`src/rtl/clkgen_pkg.sv`:
```
// Shared types and defaults for the clk_div_pwm divider.
package clkgen_pkg;

  localparam int unsigned DefWidth  = 8;
  localparam int unsigned DefPeriod = 10;
  localparam int unsigned DefHigh   = 5;

  typedef enum logic [1:0] {
    StIdle,
    StRun,
    StDrain
  } state_e;

endpackage

```
`src/rtl/clk_div_pwm_if.sv`:
```
// Configuration valid/ready port for clk_div_pwm.
interface clk_div_pwm_if
  import clkgen_pkg::*;
#(
  parameter int unsigned WIDTH = DefWidth
) ();

  logic             cfg_valid;
  logic             cfg_ready;
  logic [WIDTH-1:0] cfg_period;
  logic [WIDTH-1:0] cfg_high;

  modport master (output cfg_valid, output cfg_period, output cfg_high, input cfg_ready);
  modport slave  (input cfg_valid, input cfg_period, input cfg_high, output cfg_ready);

endinterface

```
`src/rtl/clk_div_pwm.sv`:
```
// Programmable clock divider with duty control; new period/high values are
// shadowed and only take effect at period boundaries so clk_out never glitches.
module clk_div_pwm
  import clkgen_pkg::*;
#(
  parameter int unsigned WIDTH      = DefWidth,
  parameter int unsigned DEF_PERIOD = DefPeriod,
  parameter int unsigned DEF_HIGH   = DefHigh
) (
  input  logic          clk,
  input  logic          rst_n,
  input  logic          enable,
  clk_div_pwm_if.slave  cfg,
  output logic          clk_out,
  output logic          tick,
  output logic          running
);

  state_e           state_q, state_d;
  logic [WIDTH-1:0] cnt_q, cnt_d;
  logic [WIDTH-1:0] per_q, per_d;
  logic [WIDTH-1:0] hi_q, hi_d;
  logic [WIDTH-1:0] pper_q, pper_d;
  logic [WIDTH-1:0] phi_q, phi_d;
  logic             pending_q, pending_d;
  logic             ready_q, ready_d;
  logic             clk_out_q, clk_out_d;
  logic             tick_q, tick_d;
  logic             accept, last, boundary;

  assign accept   = cfg.cfg_valid && ready_q;
  assign last     = (cnt_q == per_q - WIDTH'(1));
  assign boundary = (state_q == StIdle) || last;

  always_comb begin
    state_d   = state_q;
    cnt_d     = cnt_q;
    per_d     = per_q;
    hi_d      = hi_q;
    pper_d    = pper_q;
    phi_d     = phi_q;
    pending_d = pending_q;

    unique case (state_q)
      StIdle: begin
        cnt_d = '0;
        if (enable) state_d = StRun;
      end
      StRun: begin
        cnt_d = last ? '0 : cnt_q + WIDTH'(1);
        // Dropping enable on the last cycle has nothing left to drain.
        if (!enable) state_d = last ? StIdle : StDrain;
      end
      StDrain: begin
        cnt_d = last ? '0 : cnt_q + WIDTH'(1);
        if (enable)    state_d = StRun;
        else if (last) state_d = StIdle;
      end
      default: begin
        state_d = StIdle;
        cnt_d   = '0;
      end
    endcase

    // accept requires ready, so it never coincides with a pending apply.
    if (boundary && pending_q) begin
      per_d     = pper_q;
      hi_d      = phi_q;
      pending_d = 1'b0;
    end
    if (accept) begin
      pper_d    = (cfg.cfg_period == '0) ? WIDTH'(1) : cfg.cfg_period;
      phi_d     = cfg.cfg_high;
      pending_d = 1'b1;
    end

    ready_d   = !pending_d;
    clk_out_d = (state_d != StIdle) && (cnt_d < hi_d);
    tick_d    = (state_d != StIdle) && (cnt_d == '0);
  end

  always_ff @(posedge clk or negedge rst_n) begin
    if (!rst_n) begin
      state_q   <= StIdle;
      cnt_q     <= '0;
      per_q     <= WIDTH'(DEF_PERIOD);
      hi_q      <= WIDTH'(DEF_HIGH);
      pper_q    <= '0;
      phi_q     <= '0;
      pending_q <= 1'b0;
      ready_q   <= 1'b1;
      clk_out_q <= 1'b0;
      tick_q    <= 1'b0;
    end else begin
      state_q   <= state_d;
      cnt_q     <= cnt_d;
      per_q     <= per_d;
      hi_q      <= hi_d;
      pper_q    <= pper_d;
      phi_q     <= phi_d;
      pending_q <= pending_d;
      ready_q   <= ready_d;
      clk_out_q <= clk_out_d;
      tick_q    <= tick_d;
    end
  end

  assign cfg.cfg_ready = ready_q;
  assign clk_out       = clk_out_q;
  assign tick          = tick_q;
  assign running       = (state_q != StIdle);

endmodule

```
`src/flat_wrapper.sv`:
```
// flat-port wrapper written by rule: the top's interface ports become plain ports
module clk_div_pwm_flat import clkgen_pkg::*;
#(
  parameter int unsigned WIDTH      = DefWidth,
  parameter int unsigned DEF_PERIOD = DefPeriod,
  parameter int unsigned DEF_HIGH   = DefHigh
)
  (clk, rst_n, enable, clk_out, tick, running, cfg_cfg_valid, cfg_cfg_period, cfg_cfg_high, cfg_cfg_ready);
  clk_div_pwm_if #(.WIDTH(WIDTH)) cfg_i ();
  input  logic clk;
  input  logic rst_n;
  input  logic enable;
  output logic clk_out;
  output logic tick;
  output logic running;
  input wire logic [$bits(cfg_i.cfg_valid)-1:0] cfg_cfg_valid;
  input wire logic [$bits(cfg_i.cfg_period)-1:0] cfg_cfg_period;
  input wire logic [$bits(cfg_i.cfg_high)-1:0] cfg_cfg_high;
  output wire logic [$bits(cfg_i.cfg_ready)-1:0] cfg_cfg_ready;
  assign cfg_i.cfg_valid = cfg_cfg_valid;
  assign cfg_i.cfg_period = cfg_cfg_period;
  assign cfg_i.cfg_high = cfg_cfg_high;
  assign cfg_cfg_ready = cfg_i.cfg_ready;
  clk_div_pwm #(.WIDTH(WIDTH), .DEF_PERIOD(DEF_PERIOD), .DEF_HIGH(DEF_HIGH)) u_core (.clk(clk), .rst_n(rst_n), .enable(enable), .cfg(cfg_i), .clk_out(clk_out), .tick(tick), .running(running));
endmodule
```
`config.mk`:
```
export PLATFORM = asap7
export DESIGN_NAME = clk_div_pwm_flat
export DESIGN_NICKNAME = d
export VERILOG_FILES = /design/src/rtl/clkgen_pkg.sv /design/src/rtl/clk_div_pwm_if.sv /design/src/rtl/clk_div_pwm.sv /design/src/flat_wrapper.sv
export SDC_FILE = /design/constraint.sdc
export NUM_CORES = 1
export LEC_CHECK = 0
export BUFFER_PORTS_ARGS = -buffer_cell BUFx2_ASAP7_75t_R
export CORE_ASPECT_RATIO = 1.75
export CORE_MARGIN = 1
export CORE_UTILIZATION = 60
export CORNER = BC
export DETAILED_ROUTE_END_ITERATION = 8
export PLACE_DENSITY = 0.91
export SLEW_MARGIN = 20
export SYNTH_ARGS = -nofsm -noshare
export SYNTH_HDL_FRONTEND = slang
export SYNTH_SLANG_ARGS = --single-unit
```
`constraint.sdc`:
```
# times in ps, capacitances in fF
create_clock -name clk -period 370 [get_ports clk]
set_input_delay 55.5 -clock clk [delete_from_list [all_inputs] [get_ports clk]]
set_output_delay 55.5 -clock clk [all_outputs]
set_load 5 [all_outputs]
```
Yosys cells after proc, flatten, opt, wreduce, memory -nomap -nowiden. Cells that the tools add are included.

ROM bits: 0. Input bits: 20. Bits in writable memories: 0. Memories kept: 0. Bits in registers: 46. Word-level logic and storage cells: 40. Latch bits: 0.

Equality and inequality tests: 3. Div/mod/pow operators: 0. Order comparisons: 1. $add $sub $neg: 2. Multiply operators: 0. Multiplexer cells: 12. Bitwise gates (word level): 0. Reductions and logical operators: 12. Shift operators: 0.

Operator list (number): 8-bit two-way mux (4); 8-bit logical NOT (2); 2-bit two-way mux (5); 8-bit by 1-bit adder with 8-bit output (second input constant) (1); 8-bit == test (1); 8-bit less-than comparator (1); 8-bit by 1-bit subtractor with 8-bit output (second input constant) (1); 2-bit case mux with 3 select lines (1); 1-bit logical AND (4); 2-bit nonzero test (2); 2-bit by 1-bit == test with 1-bit output (second input constant) (1); 2-bit == test (second input constant) (1); 2-bit logical NOT (1); 1-bit two-way mux (2); 2-bit OR reduction (1); 1-bit logical NOT (1); 1-bit logical OR (1).

Logic depth before layout (Yosys ltp). Gate-level depths: netlist (run 1).

Depth after elaboration: 7. Depth in mapped cells: 10.

Worst setup path before layout (run 1). No wires, ideal clock.

Path type: register -> register. From: reg u_core.per_q[1]. To: reg u_core.clk_out_q (netlist: u_core.clk_out). Cell stages (with the launch flop): 11. Arrival: 283.4 ps. Period minus slack after synthesis: 289.4 ps. Path buffers: 1. Slack: 80.6 ps. Setup time: 5.9 ps. Path through: DFFASRHQNx1 AND4x2 XNOR2x2 AND3x4 OA21x2 BUFx2 AO21x1 OR3x1 AO33x2 OR3x1 OA211x2.

Cells in the longest elaborated chain, start to end: 7. Elaborated cells on any way between the ends: 15. Those cells by class: 1 x add/sub; 1 x order compare; 1 x eq/ne; 8 x mux; 4 x reduce/logical.

Ends and longest elaborated chain: from (decl) (RTL line clk_div_pwm.sv:21) `logic [WIDTH-1:0] per_q, per_d;`; from (signal assigned) (RTL line clk_div_pwm.sv:86) `per_q <= WIDTH'(DEF_PERIOD);`; from (signal assigned) (RTL line clk_div_pwm.sv:97) `per_q <= per_d;`; 8-bit by 1-bit subtractor with 8-bit output * (RTL line clk_div_pwm.sv:32) `assign last = (cnt_q == per_q - WIDTH'(1));`; 8-bit == test * (RTL line clk_div_pwm.sv:32); 1-bit logical OR (tied with other cells) (RTL line clk_div_pwm.sv:33) `assign boundary = (state_q == StIdle) || last;`; 1-bit logical AND (tied with other cells) (RTL line clk_div_pwm.sv:66) `if (boundary && pending_q) begin`; 8-bit two-way mux or 2-bit case mux with 3 select lines (tied branches) (RTL line clk_div_pwm.sv:66, clk_div_pwm.sv:44); 8-bit less-than comparator or 2-bit nonzero test (tied branches) (RTL line clk_div_pwm.sv:78) `clk_out_d = (state_d != StIdle) && (cnt_d < hi_d);`; 1-bit logical AND * (RTL line clk_div_pwm.sv:78); net u_core.clk_out_d (RTL line clk_div_pwm.sv:27) `logic clk_out_q, clk_out_d;`; to (signal assigned) (RTL line clk_div_pwm.sv:103) `clk_out_q <= clk_out_d;`; to (decl) (RTL line clk_div_pwm.sv:27).

The timed path passes the listed nets; every way through them passes the cells marked *. A chain may end at the register's enable or synchronous reset.

Final worst setup path (run 1).
From: reg u_core.cnt_q[0]. To: reg u_core.clk_out_q (netlist: u_core.clk_out).

Cells in the longest elaborated chain, start to end: 6. Elaborated cells on any way between the ends: 15. Those cells by class: 1 x add/sub; 1 x order compare; 1 x eq/ne; 8 x mux; 4 x reduce/logical.

Ends and longest elaborated chain: from (decl) (RTL line clk_div_pwm.sv:20) `logic [WIDTH-1:0] cnt_q, cnt_d;`; from (signal assigned) (RTL line clk_div_pwm.sv:96) `cnt_q <= cnt_d;`; parallel branches: the longest is 5 deep, another holds 8-bit by 1-bit adder with 8-bit output; 1-bit logical AND * (RTL line clk_div_pwm.sv:78); net u_core.clk_out_d (RTL line clk_div_pwm.sv:27).

Mark *: on every way through the listed nets, which the timed path passes.

==> results of run 1 <==
==> kinds of logic (layout without fill, tap and decap cells) <==
family | after synthesis | after routing | synth area share (%)
simple gates | 100 | 100 | 24.5
compound gates | 62 | 62 | 18.8
other cells | 1 | 46 | 0.113
flops | 46 | 46 | 44.9
buf+inv | 43 | 64 | 5.89
xor+xnor | 14 | 14 | 5.82
==> worst max-delay path, stage by stage (launching register included) <==
cell         delay [ps]
DFFASRHQNx1          60
OR3x1                35
OR3x1                31
OR3x1                29
OR2x2                21
AO221x1              28
OR4x1                27
AO32x2               28
OR3x1                20
OA211x2              22
==> state kept, by name, summed over array words and instances, names as in the netlist <==
register / count
u_core.cnt_q: 8
u_core.hi_q: 8
u_core.per_q: 8
u_core.phi_q: 8
u_core.pper_q: 8
u_core.state_q: 2
u_core.cfg.cfg_ready: 1
u_core.clk_out: 1
u_core.pending_q: 1
u_core.tick: 1
==> layer usage <==
metal | global-route usage, % | vias to the layer above | share of wire (%)
M1 | - | 1006 | -
M2 | 14.9 | 1430 | 30
M3 | 20.1 | 145 | 59
M4 | 2.21 | 29 | 7.2
M5 | 3.04 | 0 | 3.8
M6 | 0 | 0 | 0
M7 | 0 | - | 0
==> power groups by stage <==
| stage | Clock, mW | Sequential, mW | Combinational [mW] |
|---|---|---|---|
| after floorplan | 0 | 0.318 | 0.317 |
| after global placement | 0 | 0.325 | 0.340 |
| after detailed placement | 0 | 0.327 | 0.345 |
| after CTS | 0.0900 | 0.322 | 0.346 |
| after global routing | 0.0951 | 0.326 | 0.363 |
| final | 0.0898 | 0.322 | 0.348 |
==> area by class of cell <==
| type | count | area, µm² | area share, % |
|---|---|---|---|
| multi-input combinational | 176 | 19.1 | 42.8 |
| sequential | 46 | 17.4 | 39.1 |
| tap | 78 | 2.27 | 5.10 |
| tie | 46 | 2.01 | 4.51 |
| timing repair buffer | 24 | 1.76 | 3.95 |
| inverter | 33 | 1.44 | 3.23 |
| clock buffer | 6 | 0.539 | 1.21 |
| clock inverter | 1 | 0.0729 | 0.163 |
==> cell usage after synthesis, types with 5 or more instances <==
| cell | instances |
|---|---|
| XNOR2x2 | 8 |
| OR3x1 | 15 |
| OA21x2 | 6 |
| NAND2x1 | 14 |
| AND3x1 | 27 |
| AO21x1 | 23 |
| INVx1 | 33 |
| XOR2x2 | 5 |
| AOI21x1 | 11 |
| OR2x2 | 5 |
| NOR2x1 | 9 |
| DFFASRHQNx1 | 46 |
| AND2x2 | 11 |
| BUFx2 | 8 |
| AND4x1 | 5 |
==> worst max-delay path by stage <==
| stage | endpoint | slack (ps) | cells past startpoint |
|---|---|---|---|
| floorplan | u_core.clk_out | 81 | 10 |
| global placement | u_core.clk_out | 77 | 9 |
| detailed placement | u_core.clk_out | 74 | 9 |
| CTS | u_core.clk_out | 69 | 9 |
| global route | u_core.clk_out | 63 | 9 |
| finish | u_core.clk_out | 67 | 9 |
==> stage by stage <==
step / hold slack, ps / utilization [%] / worst slack [ps] / total power, mW / instances
CTS: 19.9 / 70.1 / 69.0 / 0.758 / 410
finish: 21.2 / 70.1 / 66.7 / 0.760 / 410
global route: 16.9 / 70.1 / 63.1 / 0.784 / 410
floorplan: 29.7 / - / 80.6 / 0.635 / 311
detailed placement: 39.6 / 69.1 / 73.8 / 0.673 / 403
global placement: 39.4 / 69.1 / 76.6 / 0.666 / 403
==> metrics.cfg, run 1 <==
[clock_tree]
clkLatencyLatePin_ps=42
cts_buffer_depth=2
post_cts_resized=0
root_buffer=BUFx2
path_clk_slew_ps=28
cts_max_level=2
postCtsSetupBuffers=0
cts_buffers=5
hold_buffers=0
clock-sinks=46
cts_tree=done

[synthesis]
netlist.top_cell.by_area=DFFASRHQNx1
yosysTopAreaCellShare_pct=44.9
synth_cells=266
synth_area_leaders=DFFASRHQNx1 45%, AND3x1 6.1%, AO21x1 5.2%, INVx1 3.7%, OR3x1 3.4%
syn_area_um2=38.9
yosysWarnings=1
synth.avg_cell_area_um2=0.146
yosys_most_used_dff=DFFASRHQNx1
ys_seq_area_share_pct=44.9
yosysUniqueCellTypes=37
ys_ff_latch=46
async_flop_share_pct=100

[global_route]
grt_pass1_vias=2523
grt_pass1_wl_um=1100
grtUsageTotal_pct=8.35
grt-ovfl-total=0
grt_max_degree=47

[worst_setup_path]
cp_data_arrival_time_ps=341
end_kind=flop
r2r-start=u_core.cnt_q[0]
rr_worst_depth=9
required_ps=407
reg2reg_slack_ps=67
crit_start=u_core.cnt_q[0]
criticalPathCategory=reg -> reg
crit_path_start_kind=flop
timing.rr.end=u_core.clk_out
critPathMaxFanout=6

[min_path]
whs_endpoint=u_core.state_q[1]
min_path_type=in -> reg
hold_depth=2
hold_start=enable

[die]
io_pins=24
core.rowCount=39
initial_core_util_pct=61.0
fp.dieW_um=8.08
dieHeight_um=12.6
coreArea_um2=63.7
die-area_um2=102

[finish]
drive_gt1_share_pct=25.0
mostFrequentLayoutCells=46 x DFFASRHQNx1, 46 x TIEHIx1, 33 x INVx1
fillers=340
design_area_um2=44.6
nNetsFinal=352
num_antenna_cells=0
syn_to_final_growth_pct=14.9

[timing]
setup_tns_ps=0
fin_crit_ps=303
hold_violations=0
fmax_mhz=3300
period_share_pct=82.0
setup_viol=0
slew_viol_final=0
rsz0062_at_grt=no
tightest_slew_ps=170
relSlewSlack_pct=46.9
finClkSkew_ps=4.45

[detailed_routing]
vias=2610
first_iter_violations=46
first_pass_iters=4
drc=0
m4_length_um=48
avgRoutedWirePerCell_um=1.62
viasPerCell=6.37
wl_um=666
drt-m2-wl_um=199
wl_m3_um=392
final_antenna_net_count=0

[flow_run]
drv_cap=0

[power_and_ir_drop]
leakagePower_nw=20.7
p_per_area_nw_per_um2=17000
seqPwrFrac_pct=42.3
switching_share_pct=39.7
combPwrFrac_pct=45.8
power.internal_uw=458
p_clk_share_pct=11.8
irDropWorstVdd_mv=4.23
p_sw_uw=301

[placed_design]
post_dp_cell_area_um2=44.0
port-buffer-count=23
hpwl_um=521
gp_congestion=0.534

[outcome]
status=complete, no violations

Power figures use the tool's default switching activity.
==> run 2, diff against run 1 <==
==> constraint.sdc (replaced) <==
# times in ps, capacitances in fF
create_clock -name clk -period 320 [get_ports clk]
set_input_delay 48 -clock clk [delete_from_list [all_inputs] [get_ports clk]]
set_output_delay 48 -clock clk [all_outputs]
set_load 5 [all_outputs]
==> run 2 against run 1 <==
Core utilization grew 0.41 points. Global-route usage grew 0.19 points. Clock power grew 14%. Hold slack lost 11 ps. Clock skew grew 0.63 ps. Clock-buffer cell count shrank 1. Non-clock buffer count grew 3. First-iteration DRC count shrank 30%.
==> metrics.cfg, run 2 (synthesized netlist as in run 1, its figures left out) <==
[outcome]
status=complete, no violations  ; unchanged

[power_and_ir_drop]
p_per_area_nw_per_um2=19600  ; was 17,000 nW/µm²
power.internal_uw=524  ; was 458 µW
combPwrFrac_pct=46.7  ; was 45.8%
switching_share_pct=40.6  ; was 39.7%
irDropWorstVdd_mv=4.62  ; was 4.23 mV
seqPwrFrac_pct=41.8  ; was 42.3%
finalPower_uw=882  ; was 760 µW
p_sw_uw=358  ; was 301 µW
p_clk_share_pct=11.5  ; was 11.8%
leakagePower_nw=21.0  ; was 20.7 nW

[die]
initial_core_util_pct=61.0  ; unchanged
fp.dieW_um=8.08  ; unchanged
dieHeight_um=12.6  ; unchanged
coreArea_um2=63.7  ; unchanged
io_pins=24  ; unchanged
die-area_um2=102  ; unchanged
core.rowCount=39  ; unchanged

[detailed_routing]
m4_length_um=47  ; was 48 µm
viasPerCell=6.43  ; was 6.37
drt-m2-wl_um=204  ; was 199 µm
final_antenna_net_count=0  ; unchanged
first_iter_violations=32  ; was 46
drc=0  ; unchanged
vias=2663  ; was 2,610
wl_um=676  ; was 666 µm
wl_m3_um=401  ; was 392 µm
avgRoutedWirePerCell_um=1.63  ; was 1.62 µm
first_pass_iters=4  ; unchanged

[clock_tree]
path_clk_slew_ps=33  ; was 28 ps
clkLatencyLatePin_ps=43  ; was 42 ps
postCtsSetupBuffers=0  ; unchanged
cts_tree=done  ; unchanged
hold_buffers=0  ; unchanged
clock-sinks=46  ; unchanged
root_buffer=BUFx2  ; unchanged
post_cts_resized=0  ; unchanged
cts_buffers=5  ; unchanged
cts_buffer_depth=2  ; unchanged
cts_max_level=2  ; unchanged

[placed_design]
gp_congestion=0.530  ; was 0.534
post_dp_cell_area_um2=44.3  ; was 44.0 µm²
hpwl_um=542  ; was 521 µm
dp_cells=406  ; was 403
port-buffer-count=23  ; unchanged

[finish]
syn_to_final_growth_pct=15.5  ; was 14.9%
fin_cells=414  ; was 410
multi_input_area_um2=19.1  ; unchanged
fillers=313  ; was 340
fin_util_pct=70.5  ; was 70.1%
seq_area_um2=17.4  ; unchanged
mostFrequentLayoutCells=46 x DFFASRHQNx1, 46 x TIEHIx1, 33 x INVx1  ; unchanged
drive_gt1_share_pct=25.9  ; was 25.0%
num_antenna_cells=0  ; unchanged
nNetsFinal=355  ; was 352
design_area_um2=44.9  ; was 44.6 µm²

[global_route]
grt_pass1_vias=2516  ; was 2,523
grt_pass1_wl_um=1130  ; was 1100 µm
grt_max_degree=29  ; was 47
grtUsageTotal_pct=8.54  ; was 8.35%
grt-ovfl-total=0  ; unchanged

[worst_setup_path]
crit_buf_inv=0  ; unchanged
crit_start=u_core.per_q[1]  ; was u_core.cnt_q[0]
required_ps=363  ; was 407 ps
crit_family=compound AO/OA/AOI/OAI gates  ; was simple AND/OR/NAND/NOR gates
critPathSlowestCell=DFFASRHQNx1  ; unchanged
cp_data_arrival_time_ps=342  ; was 341 ps
crit_chain=AND4x2 -> XNOR2x2 -> AND3x4 -> OAI21x1 -> OA21x2 -> OR3x1 -> AO33x2 -> OR3x1 -> OA211x2  ; was OR3x1 -> OR3x1 -> OR3x1 -> OR2x2 -> AO221x1 -> OR4x1 -> AO32x2 -> OR3x1 -> OA211x2
critPathMaxFanout=10  ; was 6
criticalPathCategory=reg -> reg  ; unchanged
r2r-start=u_core.per_q[1]  ; was u_core.cnt_q[0]
crit_path_start_kind=flop  ; unchanged
critPathMostFrequentCell=OR3x1  ; unchanged
slowest_delay_ps=63  ; was 60 ps
reg2reg_slack_ps=21  ; was 67 ps
end_kind=flop  ; unchanged

[timing]
setup_tns_ps=0  ; unchanged
relSlewSlack_pct=67.1  ; was 46.9%
finClkSkew_ps=5.08  ; was 4.45 ps
hold_violations=0  ; unchanged
slew_viol_final=0  ; unchanged
fmax_mhz=3350  ; was 3300 MHz
fin_crit_ps=299  ; was 303 ps
period_share_pct=93.3  ; was 82.0%
setup_viol=0  ; unchanged
rsz0062_at_grt=no  ; unchanged
tightest_slew_ps=105  ; was 170 ps

[min_path]
min_path_type=in -> reg  ; unchanged
hold_start=enable  ; unchanged

[flow_run]
drv_cap=0  ; unchanged

==> run 2: cell types whose count changed in the layout (fill, tap and decap cells not counted), sizes merged <==
| cell | delta |
|---|---|
| INV | +2 |
| BUF | +2 |
==> run 2: layout make-up <==
cell class / count / area share [%]
clock inverters: 3 / 0.552
flip-flops and latches: 46 / 38.8
inverters: 33 / 3.22
tie cells: 46 / 4.48
well taps: 78 / 5.07
clock buffers: 5 / 0.812
repair buffers: 27 / 4.51
multi-input cells: 176 / 42.5
==> run 2: per-stage QoR <==
step / hold slack (ps) / setup WS (ps)
after detailed placement: 39.4 / 24.3
after global routing: 7.31 / 15.4
after global placement: 39.6 / 30.1
after floorplan: 22.2 / 30.6
after CTS: 9.06 / 23.6
final: 9.72 / 21.4
==> run 2: power groups by stage <==
stage	clock [mW]	sequential [mW]	combinational, mW
detailed placement	0	0.376	0.408
finish	0.102	0.369	0.412
CTS	0.103	0.369	0.409
global route	0.108	0.374	0.428
floorplan	0	0.368	0.366
global placement	0	0.373	0.403
==> run 2: final timing paths <==
path	endpoint	cells past startpoint
min	u_core.state_q[1]	2
min in group asynchronous	u_core.per_q[7]	1
max	u_core.clk_out	9
max in group asynchronous	u_core.phi_q[2]	2
max reg2reg	u_core.clk_out	9
min reg2reg	u_core.pper_q[0]	1
==> run 2: routing by layer <==
metal	global-route usage, %	vias up	share of wire, %
M7	0	-	0
M6	0	0	0
M5	2.84	0	3.3
M4	1.97	28	7.0
M3	20.6	163	59
M2	15.7	1459	30
M1	-	1013	-
==> run 3, diff against run 2 <==
--- a/config.mk
+++ b/config.mk
@@ -8,10 +8,11 @@
 export BUFFER_PORTS_ARGS = -buffer_cell BUFx2_ASAP7_75t_R
 export CORE_ASPECT_RATIO = 1.75
 export CORE_MARGIN = 1
-export CORE_UTILIZATION = 60
+export CORE_UTILIZATION = 62
 export CORNER = BC
+export CTS_BUF_LIST = BUFx8_ASAP7_75t_R
 export DETAILED_ROUTE_END_ITERATION = 8
-export PLACE_DENSITY = 0.91
+export PLACE_DENSITY = 0.93
 export SLEW_MARGIN = 20
 export SYNTH_ARGS = -nofsm -noshare
 export SYNTH_HDL_FRONTEND = slang
==> run 3 against run 2 <==
Design area is 1.1% higher. Clock power is 52% higher. Register-to-register slack hardly changed. Non-clock buffer count stayed put. Sequential share of layout area is 0.41 points lower. Fmax is 0.13% lower. Hold slack better by 10 ps. Highest routed layer unchanged.
==> metrics.cfg, run 3 (synthesized netlist as in run 1, its figures left out) <==
[finish]
multi_input_area_um2=19.1  ; unchanged
design_area_um2=45.4  ; was 44.9 µm²
nNetsFinal=355  ; unchanged
drive_gt1_share_pct=25.6  ; was 25.9%
num_antenna_cells=0  ; unchanged
mostFrequentLayoutCells=46 x DFFASRHQNx1, 46 x TIEHIx1, 34 x INVx1  ; was 46 x DFFASRHQNx1, 46 x TIEHIx1, 33 x INVx1
syn_to_final_growth_pct=16.8  ; was 15.5%
fillers=289  ; was 313
seq_area_um2=17.4  ; unchanged

[min_path]
min_path_type=in -> reg  ; unchanged
hold_depth=2  ; unchanged

[timing]
fin_crit_ps=299  ; about the same
rsz0062_at_grt=no  ; unchanged
tightest_slew_ps=91.0  ; was 105 ps
fmax_mhz=3340  ; was 3350 MHz
timing.hold.ws_ps=19.9  ; was 9.72 ps
period_share_pct=93.4  ; was 93.3%
slew_viol_final=0  ; unchanged
relSlewSlack_pct=71.6  ; was 67.1%
hold_violations=0  ; unchanged
setup_viol=0  ; unchanged
setup_tns_ps=0  ; unchanged
finClkSkew_ps=2.36  ; was 5.08 ps
setup_ws_ps=21.0  ; was 21.4 ps

[clock_tree]
cts_buffer_depth=2  ; unchanged
hold_buffers=0  ; unchanged
cts_buffers=5  ; unchanged
cts_max_level=2  ; unchanged
clock-sinks=46  ; unchanged
cts_tree=done  ; unchanged
path_clk_slew_ps=13  ; was 33 ps
post_cts_resized=0  ; unchanged
clkLatencyLatePin_ps=37  ; was 43 ps
root_buffer=BUFx8  ; was BUFx2
postCtsSetupBuffers=0  ; unchanged

[detailed_routing]
avgRoutedWirePerCell_um=1.69  ; was 1.63 µm
viasPerCell=6.44  ; was 6.43
final_antenna_net_count=0  ; unchanged
vias=2654  ; was 2,663
first_iter_violations=107  ; was 32
drc=0  ; unchanged
wl_um=695  ; was 676 µm
first_pass_iters=3  ; was 4

[worst_setup_path]
cp_data_arrival_time_ps=331  ; was 342 ps
critPathMostFrequentCell=OR3x1  ; unchanged
slowest_delay_ps=57  ; was 63 ps
critPathMaxFanout=10  ; unchanged
crit_chain=AND4x2 -> XNOR2x2 -> AND3x4 -> OAI21x1 -> OA21x2 -> OR3x1 -> AO33x2 -> OR3x1 -> OA211x2  ; unchanged
criticalPathCategory=reg -> reg  ; unchanged
rr_worst_depth=9  ; unchanged
required_ps=352  ; was 363 ps
crit_path_start_kind=flop  ; unchanged
critPathSlowestCell=DFFASRHQNx1  ; unchanged
end_kind=flop  ; unchanged

[power_and_ir_drop]
irDropWorstVdd_mv=5.65  ; was 4.62 mV
finalPower_uw=938  ; was 882 µW
leakagePower_nw=21.5  ; was 21.0 nW
p_per_area_nw_per_um2=20700  ; was 19,600 nW/µm²

[flow_run]
drv_cap=0  ; unchanged

[global_route]
grt_pass1_vias=2491  ; was 2,516
grt-ovfl-total=0  ; unchanged
grt_max_degree=26  ; was 29
grtUsageTotal_pct=9.03  ; was 8.54%
grt_pass1_wl_um=1130  ; about the same

[die]
coreArea_um2=60.9  ; was 63.7 µm²
die-area_um2=99.6  ; was 102 µm²
dieHeight_um=12.5  ; was 12.6 µm
io_pins=24  ; unchanged
initial_core_util_pct=63.8  ; was 61.0%
core.rowCount=38  ; was 39
fp.dieW_um=7.98  ; was 8.08 µm

[placed_design]
gp_congestion=0.531  ; was 0.530
pre_cts_ws_ps=26.4  ; was 24.3 ps
port-buffer-count=23  ; unchanged
post_dp_cell_area_um2=44.2  ; was 44.3 µm²
hpwl_um=548  ; was 542 µm

[outcome]
status=complete, no violations  ; unchanged

==> run 3: cell types whose count changed in the layout (fill, tap and decap cells not counted), sizes merged <==
cell	change
BUF	+1
INV	-1
==> run 3: worst paths after layout <==
| check | start | end | slack (ps) |
|---|---|---|---|
| worst max-delay path | u_core.per_q[1] | u_core.clk_out | 21 |
| worst min-delay path | enable | u_core.state_q[1] | 20 |
| worst max register to register | u_core.per_q[1] | u_core.clk_out | 21 |
| worst min register to register | u_core.pper_q[0] | u_core.pper_q[0] | 40 |
| max in group asynchronous | rst_n | u_core.phi_q[7] | 236 |
| min in group asynchronous | rst_n | u_core.per_q[5] | 23 |
==> run 3: where the power goes <==
part | switching, mW | internal (mW)
Sequential | 0.0656 | 0.304
Combinational | 0.218 | 0.195
Clock | 0.0688 | 0.0865
==> run 3: layout make-up <==
cell class	count	area share, %
tie	46	4.43
multi-input combinational	176	42.1
clock buffer	6	2.31
inverter	33	3.18
clock inverter	2	0.225
tap	76	4.88
timing repair buffer	27	4.47
sequential	46	38.4
==> run 3: metal layers <==
layer  part of all wire [%]  GRT usage (%)  vias to the layer above  routed length [µm]
M1                        -              -                     1013                   -
M7                        0              0                        -                   0
M5                      3.2           3.10                        0                  22
M2                       29           16.1                     1476                 204
M3                       59           22.1                      146                 412
M4                      7.9           2.36                       19                  55
M6                        0              0                        0                   0
==> run 3: worst max-delay path: cells and delay by family (launching register included) <==
| kind | cells | cell delay (ps) |
|---|---|---|
| compound gates | 4 | 110 |
| xor+xnor | 1 | 22 |
| flops | 1 | 57 |
| simple gates | 4 | 101 |
==> run 3: per-stage QoR <==
stage | instances | utilization [%]
2_1_floorplan | 311 | -
6_report | 412 | 74.4
3_5_place_dp | 404 | 72.6
3_3_place_gp | 404 | 72.6
4_1_cts | 412 | 74.4
5_1_grt | 412 | 74.4
